<file path="src/rtl/csr_file_if.sv">
// CSR file bus: writeback write port, execute read port, trap/mret events and
// the registered redirect outputs. Master drives requests; slave is the CSR file.
interface csr_file_if;
  logic        csr_wen_i;
  logic [11:0] csr_addr_i;
  logic [63:0] csr_wdata_i;
  logic [11:0] raddr_i;
  logic [63:0] rdata_o;
  logic        illegal_o;
  logic        retire_i;
  logic        trap_i;
  logic [63:0] trap_pc_i;
  logic [63:0] trap_cause_i;
  logic        mret_i;
  logic [63:0] mtvec_o;
  logic [63:0] mepc_o;

  modport master (
    output csr_wen_i, csr_addr_i, csr_wdata_i, raddr_i,
    output retire_i, trap_i, trap_pc_i, trap_cause_i, mret_i,
    input  rdata_o, illegal_o, mtvec_o, mepc_o
  );

  modport slave (
    input  csr_wen_i, csr_addr_i, csr_wdata_i, raddr_i,
    input  retire_i, trap_i, trap_pc_i, trap_cause_i, mret_i,
    output rdata_o, illegal_o, mtvec_o, mepc_o
  );
endinterface

</file>
<file path="src/rtl/csr_file.sv">
// Machine-mode CSR storage: trap CSRs, cycle/instret counters, trap/mret updates.
// Optional CSR_BYPASS_EN forwards a same-cycle write to the combinational read port.
module csr_file #(
  parameter logic [63:0] HARTID = 64'd0
) (
  input logic  clock,
  input logic  reset,
  csr_file_if.slave bus
);

  localparam logic [11:0] A_MSTATUS  = 12'h300;
  localparam logic [11:0] A_MTVEC    = 12'h305;
  localparam logic [11:0] A_MSCRATCH = 12'h340;
  localparam logic [11:0] A_MEPC     = 12'h341;
  localparam logic [11:0] A_MCAUSE   = 12'h342;
  localparam logic [11:0] A_MCYCLE   = 12'hB00;
  localparam logic [11:0] A_MINSTRET = 12'hB02;
  localparam logic [11:0] A_CYCLE    = 12'hC00;
  localparam logic [11:0] A_INSTRET  = 12'hC02;
  localparam logic [11:0] A_MHARTID  = 12'hF14;

  typedef struct packed {
    logic        en;
    logic [11:0] addr;
    logic [63:0] data;
  } csr_wr_t;

  csr_wr_t     wr;
  logic        mie, mpie;
  logic [63:0] mtvec, mscratch, mepc, mcause, mcycle, minstret;
  logic [63:0] mstatus_rd;
  logic        w_mstatus, w_mtvec, w_mscratch, w_mepc, w_mcause, w_mcycle, w_minstret;

  function automatic logic writable(input logic [11:0] a);
    case (a)
      A_MSTATUS, A_MTVEC, A_MSCRATCH, A_MEPC,
      A_MCAUSE, A_MCYCLE, A_MINSTRET: writable = 1'b1;
      default:                        writable = 1'b0;
    endcase
  endfunction

  // Value a write would make visible on the read port, fields masked.
  function automatic logic [63:0] wr_view(input logic [11:0] a, input logic [63:0] d);
    case (a)
      A_MSTATUS:      wr_view = {51'd0, 2'b11, 3'd0, d[7], 3'd0, d[3], 3'd0};
      A_MTVEC, A_MEPC: wr_view = {d[63:2], 2'b00};
      default:        wr_view = d;
    endcase
  endfunction

  assign wr = '{en: bus.csr_wen_i, addr: bus.csr_addr_i, data: bus.csr_wdata_i};

  assign w_mstatus  = wr.en && (wr.addr == A_MSTATUS);
  assign w_mtvec    = wr.en && (wr.addr == A_MTVEC);
  assign w_mscratch = wr.en && (wr.addr == A_MSCRATCH);
  assign w_mepc     = wr.en && (wr.addr == A_MEPC);
  assign w_mcause   = wr.en && (wr.addr == A_MCAUSE);
  assign w_mcycle   = wr.en && (wr.addr == A_MCYCLE);
  assign w_minstret = wr.en && (wr.addr == A_MINSTRET);

  always_ff @(posedge clock) begin
    if (reset) begin
      mie      <= 1'b0;
      mpie     <= 1'b0;
      mtvec    <= '0;
      mscratch <= '0;
      mepc     <= '0;
      mcause   <= '0;
      mcycle   <= '0;
      minstret <= '0;
    end else begin
      // A counter write replaces that cycle's increment outright.
      mcycle <= w_mcycle ? wr.data : mcycle + 64'd1;
      if (w_minstret)         minstret <= wr.data;
      else if (bus.retire_i)  minstret <= minstret + 64'd1;

      if (w_mtvec)    mtvec    <= {wr.data[63:2], 2'b00};
      if (w_mscratch) mscratch <= wr.data;

      // Trap beats mret beats CSR write for the trap-state registers.
      if (bus.trap_i) begin
        mepc   <= {bus.trap_pc_i[63:2], 2'b00};
        mcause <= bus.trap_cause_i;
        mpie   <= mie;
        mie    <= 1'b0;
      end else begin
        if (w_mepc)   mepc   <= {wr.data[63:2], 2'b00};
        if (w_mcause) mcause <= wr.data;
        if (bus.mret_i) begin
          mie  <= mpie;
          mpie <= 1'b1;
        end else if (w_mstatus) begin
          mie  <= wr.data[3];
          mpie <= wr.data[7];
        end
      end
    end
  end

  assign mstatus_rd = {51'd0, 2'b11, 3'd0, mpie, 3'd0, mie, 3'd0};

  always_comb begin
    bus.rdata_o   = '0;
    bus.illegal_o = 1'b0;
    case (bus.raddr_i)
      A_MSTATUS:            bus.rdata_o = mstatus_rd;
      A_MTVEC:              bus.rdata_o = mtvec;
      A_MSCRATCH:           bus.rdata_o = mscratch;
      A_MEPC:               bus.rdata_o = mepc;
      A_MCAUSE:             bus.rdata_o = mcause;
      A_MCYCLE, A_CYCLE:    bus.rdata_o = mcycle;
      A_MINSTRET, A_INSTRET: bus.rdata_o = minstret;
      A_MHARTID:            bus.rdata_o = HARTID;
      default:              bus.illegal_o = 1'b1;
    endcase
`ifdef CSR_BYPASS_EN
    if (!reset && wr.en && (wr.addr == bus.raddr_i) && writable(wr.addr))
      bus.rdata_o = wr_view(wr.addr, wr.data);
`else
    if (1'b0 && writable(wr.addr)) bus.rdata_o = wr_view(wr.addr, wr.data);
`endif
  end

  assign bus.mtvec_o = mtvec;
  assign bus.mepc_o  = mepc;

endmodule
</file>
<file path="src/flat_wrapper.sv">
// flat-port wrapper written by rule: the top's interface ports become plain ports
module csr_file_flat 
#(
  parameter logic [63:0] HARTID = 64'd0
)
  (clock, reset, bus_csr_wen_i, bus_csr_addr_i, bus_csr_wdata_i, bus_raddr_i, bus_retire_i, bus_trap_i, bus_trap_pc_i, bus_trap_cause_i, bus_mret_i, bus_rdata_o, bus_illegal_o, bus_mtvec_o, bus_mepc_o);
  csr_file_if bus_i ();
  input logic clock;
  input logic reset;
  input wire logic [$bits(bus_i.csr_wen_i)-1:0] bus_csr_wen_i;
  input wire logic [$bits(bus_i.csr_addr_i)-1:0] bus_csr_addr_i;
  input wire logic [$bits(bus_i.csr_wdata_i)-1:0] bus_csr_wdata_i;
  input wire logic [$bits(bus_i.raddr_i)-1:0] bus_raddr_i;
  input wire logic [$bits(bus_i.retire_i)-1:0] bus_retire_i;
  input wire logic [$bits(bus_i.trap_i)-1:0] bus_trap_i;
  input wire logic [$bits(bus_i.trap_pc_i)-1:0] bus_trap_pc_i;
  input wire logic [$bits(bus_i.trap_cause_i)-1:0] bus_trap_cause_i;
  input wire logic [$bits(bus_i.mret_i)-1:0] bus_mret_i;
  output wire logic [$bits(bus_i.rdata_o)-1:0] bus_rdata_o;
  output wire logic [$bits(bus_i.illegal_o)-1:0] bus_illegal_o;
  output wire logic [$bits(bus_i.mtvec_o)-1:0] bus_mtvec_o;
  output wire logic [$bits(bus_i.mepc_o)-1:0] bus_mepc_o;
  assign bus_i.csr_wen_i = bus_csr_wen_i;
  assign bus_i.csr_addr_i = bus_csr_addr_i;
  assign bus_i.csr_wdata_i = bus_csr_wdata_i;
  assign bus_i.raddr_i = bus_raddr_i;
  assign bus_i.retire_i = bus_retire_i;
  assign bus_i.trap_i = bus_trap_i;
  assign bus_i.trap_pc_i = bus_trap_pc_i;
  assign bus_i.trap_cause_i = bus_trap_cause_i;
  assign bus_i.mret_i = bus_mret_i;
  assign bus_rdata_o = bus_i.rdata_o;
  assign bus_illegal_o = bus_i.illegal_o;
  assign bus_mtvec_o = bus_i.mtvec_o;
  assign bus_mepc_o = bus_i.mepc_o;
  csr_file #(.HARTID(HARTID)) u_core (.clock(clock), .reset(reset), .bus(bus_i));
endmodule
</file>
<file path="config.mk">
export PLATFORM = ihp-sg13g2
export DESIGN_NAME = csr_file_flat
export DESIGN_NICKNAME = d
export VERILOG_FILES = /design/src/rtl/csr_file_if.sv /design/src/rtl/csr_file.sv /design/src/flat_wrapper.sv
export SDC_FILE = /design/constraint.sdc
export NUM_CORES = 1
export LEC_CHECK = 0
export BUFFER_PORTS_ARGS = -buffer_cell sg13g2_buf_2
export CAP_MARGIN = 20
export CORE_MARGIN = 20
export CORE_UTILIZATION = 57
export DETAILED_ROUTE_END_ITERATION = 10
export PLACE_DENSITY = 0.93
export SKIP_LAST_GASP = 1
export SYNTH_ARGS = -nofsm -noshare
export SYNTH_HDL_FRONTEND = slang
export SYNTH_SLANG_ARGS = --single-unit
</file>
<file path="constraint.sdc">
create_clock -name clock -period 1.6 [get_ports clock]
set_input_delay 0.16 -clock clock [delete_from_list [all_inputs] [get_ports clock]]
set_output_delay 0.16 -clock clock [all_outputs]
set_load 0.005 [all_outputs]
</file>
==> impl_metrics.tcl, run 1 <==
set metrics [dict create \
    wl_per_cell_um 35.11 \
    layout.area.seq_um2 18750 \
    crit_family "simple AND/OR/NAND/NOR gates" \
    fp.dieH_um 304.2 \
    vias 24422 \
    ys.flop_type "dfrbpq_1" \
    globalRoutemetal2Util 0.4250 \
    vdd_drop_max_mv 20.56 \
    final_nets 3818 \
    wirelength_um 126200 \
    hold_violations 0 \
    hpwl_um 86370 \
    p_leak_nw 1528 \
    cts_max_level 3 \
    slew_viol_final 0 \
    firstDrtPassIters 5 \
    antenna_found_initial 0 \
    io_buffers 408 \
    post-route-util 0.7552 \
    clock_latency_ps 340 \
    synth_comb_area_leader "simple AND/OR/NAND/NOR gates" \
    routabilityCongestion 0.6051 \
    final_common_cell "nand2_1" \
    cp.required_ps 1780 \
    hold_path_class "in2reg" \
    dp_slack_ps -184.3 \
    cp-end-kind "flip-flop" \
    ys_seq_area_frac 0.4703 \
    path_buf_inv 1 \
    worstMarginPinSlew_ps 453.4 \
    core_um2 68860 \
    crit_path_max_fanout 8 \
    final_cell_mix "nand2_1 (623), buf_2 (490), tiehi (382), dfrbpq_1 (361), a22oi_1 (252)" \
    antenna_cells 0 \
    clock_tree.root_cell "buf_8" \
    clkPwrFrac 0.344 \
    die_w_um 304.2 \
    multi_input_area_um2 17910 \
    crit_type "reg2reg" \
    timing.final.crit_share 1.117 \
    yosys.area_share.simple 0.2062 \
    min_period_ps 1787 \
    rsz0062_at_grt "true" \
    netlist-cell-type-count 36 \
    remaining_drc_errors 0 \
    cp_cell_sequence "nand4_1 -> nor4_2 -> and4_2 -> buf_8 -> nand4_1 -> xor2_1 -> o21ai_1" \
    area_growth_pct 30.66 \
    grt_use_metal3 0.2348 \
    start_util 0.5780 \
    dpl.cell_count 3370 \
    ys_seq_elements 382 \
    clk_path_buf_depth 3 \
    cts_inserted_buffers 57 \
    drtIter0Drc 2593 \
    drive_above_1_share 0.2003 \
    num_rows 69 \
    intPower_mw 18.50 \
    grtUsagemetal4 0.02066 \
    synth_mux_area_frac 0.05700 \
    grtUsageTotal 0.1647 \
    setup-tns-final_ps -895.9 \
    busiest_layer "Metal2" \
    grt_pass1_wl_um 177400 \
    filler_cell_count 2494 \
    synthCells 2548 \
    power_switching_mw 3.719 \
    cts_tree "done" \
    grt_pass1_vias 22264 \
    crit_top_cell "nand4_1" \
    overflow 0 \
    powerDensity_nw_per_um2 427.3 \
    io_pins 415 \
    maxCapViolations 0 \
    synth-xor-area-share 0.04341 \
    seqPwrFrac 0.597 \
    tapCellCount 0 \
    max_stage_delay_ps 310 \
    max_freq_mhz 559.4 \
    netSwitchingFraction 0.1674 \
    path_clk_slew_ps 30 \
    final-setup-viol-count 22 \
    vias_per_cell 6.793 \
    ys_warn_count 1 \
    syn_area_um2 39800 \
    synth_compound_area_frac 0.1396 \
    clock_sinks 382 \
    power_frac_comb 0.059 \
    fin_ws_ps -187.5 \
    cp-start-kind "flip-flop" \
    status "finished with violations" \
    slew_headroom 0.8192 \
    cp_data_arrival_time_ps 1960 \
    skew_ps 15.02 \
    cp_slowest_cell "and4_2" \
    drv_fanout 0 \
    totalPowerFinal_mw 22.22 \
    drtAntennaViolNets 0 \
    violations "setup timing" \
    grt_max_degree 9 \
    dieArea_um2 92570 \
    final_cells 3595 \
    postSynthAreaPerCell_um2 15.62 \
]
[sequential cells by signal, indices dropped and copies added, names as in the netlist]
register	flops
u_core.bus.mepc_o	62
u_core.bus.mtvec_o	62
u_core.mcause	64
u_core.mcycle	64
u_core.mie	1
u_core.minstret	64
u_core.mpie	1
u_core.mscratch	64
[path summary, 6_finish.rpt]
check                                    startpoint                      to  slack [ps]  depth (start not counted)
worst max-delay path              u_core.mcycle[43]       u_core.mcycle[56]        -190                          7
worst min-delay path            bus_csr_wdata_i[35]  u_core.bus.mtvec_o[35]          40                          3
worst max register to register    u_core.mcycle[43]       u_core.mcycle[56]        -190                          7
worst min register to register  u_core.mscratch[38]     u_core.mscratch[38]         290                          2
[power groups by stage]
stage | registers, mW | logic (mW) | clock network, mW
floorplan | 13.3 | 0.576 | 0
global route | 13.3 | 1.40 | 7.88
detailed placement | 13.4 | 1.04 | 0
finish | 13.3 | 1.31 | 7.65
CTS | 13.2 | 1.21 | 7.52
global placement | 13.3 | 0.996 | 0
[cell families (layout without fill, tap and decap cells)]
group                     Yosys count  count (layout)
xor gates and xnor gates          119             119
and+or+nand+nor                  1001            1001
muxes                             125             125
other                               2             386
buffers and inverters             361            1024
AOI/OAI and AO/OA                 558             558
DFF                               382             382
[metal layers]
metal	wire length, um	vias up
Metal1	-	10714
Metal2	59800	11435
Metal3	50220	2210
Metal4	15880	63
Metal5	321	-
[final cells by class]
| type | instances | area share |
|---|---|---|
| Multi-Input combinational cell | 1803 | 0.3444 |
| Clock inverter | 1 | 0.0001396 |
| Tie cell | 386 | 0.05387 |
| Sequential cell | 382 | 0.3606 |
| Clock buffer | 57 | 0.04595 |
| Timing Repair Buffer | 945 | 0.1929 |
| Inverter | 21 | 0.002198 |
[stage by stage]
| stage | instance area [um^2] | hold slack [ps] |
|---|---|---|
| after global placement | 46930 | 273.4 |
| after detailed placement | 46930 | 277.5 |
| final | 52000 | 37.40 |
| after global routing | 52000 | 6.841 |
| after CTS | 51160 | 0.9009 |
| after floorplan | 42590 | 253.5 |
[worst register-to-register path, stage by stage, from the launching register on]
cell      delay (ps)
dfrbpq_1         190
nand4_1          200
nor4_2           290
and4_2           310
buf_8            120
nand4_1          200
xor2_1           170
o21ai_1          160
[cell usage after synthesis (all sizes together), types with 22 or more instances]
library cell	instances	area, um^2
nand2	628	4561
dfrbpq	382	18710
buf	340	3193
a22oi	252	2734
a21oi	201	1834
mux2	125	2268
nor2	102	740.3
o21ai	96	870.9
xor2	77	1118
nor3	58	547.9
nand4	51	555.2
nand3	48	435.5
xnor2	42	609.6
nor2b	23	208.7
and2	22	199.6
[what timing repair did]
action                     4_1_cts  5_1_grt
pin swaps                        6       59
hold endpoints to repair       103        1
setup buffers                   10       53
setup endpoints to repair       40      123
hold buffers                   103        1
resized for setup               15       84
No activity file was read; power rests on OpenSTA's default activity.
==> run 2, diff against run 1 <==
--- a/config.mk
+++ b/config.mk
@@ -10,7 +10,7 @@
 export CORE_MARGIN = 20
 export CORE_UTILIZATION = 57
 export DETAILED_ROUTE_END_ITERATION = 10
-export PLACE_DENSITY = 0.93
+export PLACE_DENSITY_LB_ADDON = 0.12
 export SKIP_LAST_GASP = 1
 export SYNTH_ARGS = -nofsm -noshare
 export SYNTH_HDL_FRONTEND = slang
==> run 2 against run 1 <==
Compared with the run above:
- the run now ends clean
- count of clock-buffer cells in the layout unchanged
- clock skew increased by 0.61 ps
- via count decreased by 11%
- final cell count decreased by 0.47%
- sequential power about the same
- highest routed layer unchanged
==> impl_metrics.tcl, run 2 (same netlist as run 1, synthesis figures left out) <==
set metrics [dict create \
    routabilityCongestion 0.5820 \
    rsz0062_at_grt "true" \
    maxCapViolations 0 \
    crit_type "reg2reg" \
    endpoint "u_core.mcycle[37]" \
    wl_per_cell_um 29.72 \
    slew_viol_final 0 \
    rr_startpoint "u_core.mcycle[26]" \
    area_growth_pct 31.86 \
    timing.final.crit_share 0.9710 \
    cp_data_arrival_time_ps 1760 \
    drtAntennaViolNets 0 \
    wirelength_um 106300 \
    hpwl_um 82530 \
    filler_cell_count 2883 \
    remaining_drc_errors 0 \
    grtUsageTotal 0.1439 \
    clk_path_buf_depth 3 \
    grt_max_degree 9 \
    firstDrtPassIters 5 \
    core_um2 68860 \
    critPathLaunch "u_core.mcycle[26]" \
    status "finished clean" \
    overflow 0 \
    tapCellCount 0 \
    vias 21649 \
    cp-start-kind "flip-flop" \
    hold_violations 0 \
    vdd_drop_max_mv 22.07 \
    slew_headroom 0.8767 \
    placed_area_um2 47860 \
    cp.required_ps 1800 \
    start_util 0.5780 \
    drive_above_1_share 0.2001 \
    final_nets 3801 \
    worstMarginPinSlew_ps 309.3 \
    reg2reg_depth 8 \
    die_w_um 304.2 \
    crit_path_max_fanout 7 \
    io_pins 415 \
    clock_latency_ps 330 \
    max_freq_mhz 643.7 \
    drtIter0Drc 1311 \
    grt_pass1_vias 21334 \
    min_period_ps 1554 \
    io_buffers 408 \
    drv_fanout 0 \
    cts_tree "done" \
    fp.dieH_um 304.2 \
    grt_pass1_wl_um 157800 \
    rr_endpoint "u_core.mcycle[37]" \
    finalInstanceArea_um2 52480 \
    final_common_cell "nand2_1" \
    setup-tns-final_ps 0 \
    antenna_cells 0 \
    num_rows 69 \
    cts_max_level 3 \
    reg2reg_slack_ps 50 \
    path_clk_slew_ps 30 \
    antenna_found_initial 0 \
    vias_per_cell 6.051 \
    cts_inserted_buffers 57 \
    dieArea_um2 92570 \
    final-setup-viol-count 0 \
    hold_path_class "in2reg" \
    post-route-util 0.7622 \
    cp-end-kind "flip-flop" \
    final_cell_mix "nand2_1 (626), buf_2 (478), tiehi (382), dfrbpq_1 (367), a22oi_1 (252)" \
    p_leak_nw 1438 \
    clock_sinks 382 \
    skew_ps 15.63 \
    totalPowerFinal_mw 22.05 \
    powerDensity_nw_per_um2 420.1 \
    clock_tree.root_cell "buf_8" \
]
[run 2: changes by cell type in the layout (fill, tap and decap cells not counted), moves of 4 or more]
cell / delta
a21oi_1: +6
a21oi_2: -6
buf_1: -43
buf_16: +8
buf_2: -12
buf_8: +22
dfrbpq_1: +6
dfrbpq_2: -6
dlygate4sd3_1: +5
nor3_1: +4
nor3_2: -4
[run 2: how the worst min path moves through the flow]
stage / end / depth (start not counted) / from / slack, ps
after global routing: u_core.mcause[7] / 3 / bus_trap_cause_i[7] / 2
after detailed placement: u_core.mcause[53] / 2 / u_core.mcause[53] / 280
after floorplan: u_core.bus.mepc_o[10] / 2 / bus_trap_pc_i[10] / 250
after CTS: u_core.bus.mepc_o[51] / 3 / bus_trap_pc_i[51] / 0.2
final: u_core.bus.mepc_o[33] / 3 / bus_trap_pc_i[33] / 40
after global placement: u_core.mcause[40] / 2 / u_core.mcause[40] / 270
[run 2: what timing repair did]
item | in CTS | in global routing
setup buffers | 3 | 20
pin swaps | 1 | 41
cloned | 0 | 0
endpoints found under the setup margin | 11 | 114
hold buffers | 108 | 1
resized for setup | 2 | 55
endpoints found under the hold margin | 112 | 1
[run 2: through the flow]
stage	std cells	hold WS [ps]	setup WS [ps]
global placement	3385	273.2	-92.06
CTS	3557	0.2257	-18.62
global route	3578	2.202	-52.29
detailed placement	3388	275.9	-147.4
floorplan	2932	253.5	171.1
finish	3578	37.35	46.45
[run 2: area by class of cell]
class / instances / area (um^2) / area share
flip-flops and latches: 382 / 18740 / 0.3571
multi-input cells: 1803 / 17810 / 0.3394
repair buffers: 928 / 10620 / 0.2023
tie cells: 386 / 2801 / 0.05338
clock buffers: 57 / 2390 / 0.04553
inverters: 21 / 114.3 / 0.002178
clock inverters: 1 / 7.258 / 0.0001383
[run 2: report_power, final]
| part | switching (mW) | internal [mW] |
|---|---|---|
| Clock | 2.79 | 4.75 |
| Combinational | 0.660 | 0.594 |
| Sequential | 0.0845 | 13.2 |
[run 2: critical path, cell delays in order (launching register included)]
cell	delay (ps)
dfrbpq_1	200
nand4_1	160
or4_1	290
nor4_2	150
buf_2	140
buf_2	130
nand4_1	160
xor2_1	130
a21oi_1	80
[run 2: per-layer routing]
metal   wire length, um  track usage
Metal4             5213     0.005234
Metal2            53720       0.3563
Metal3            47340       0.2276
Metal5               65            0
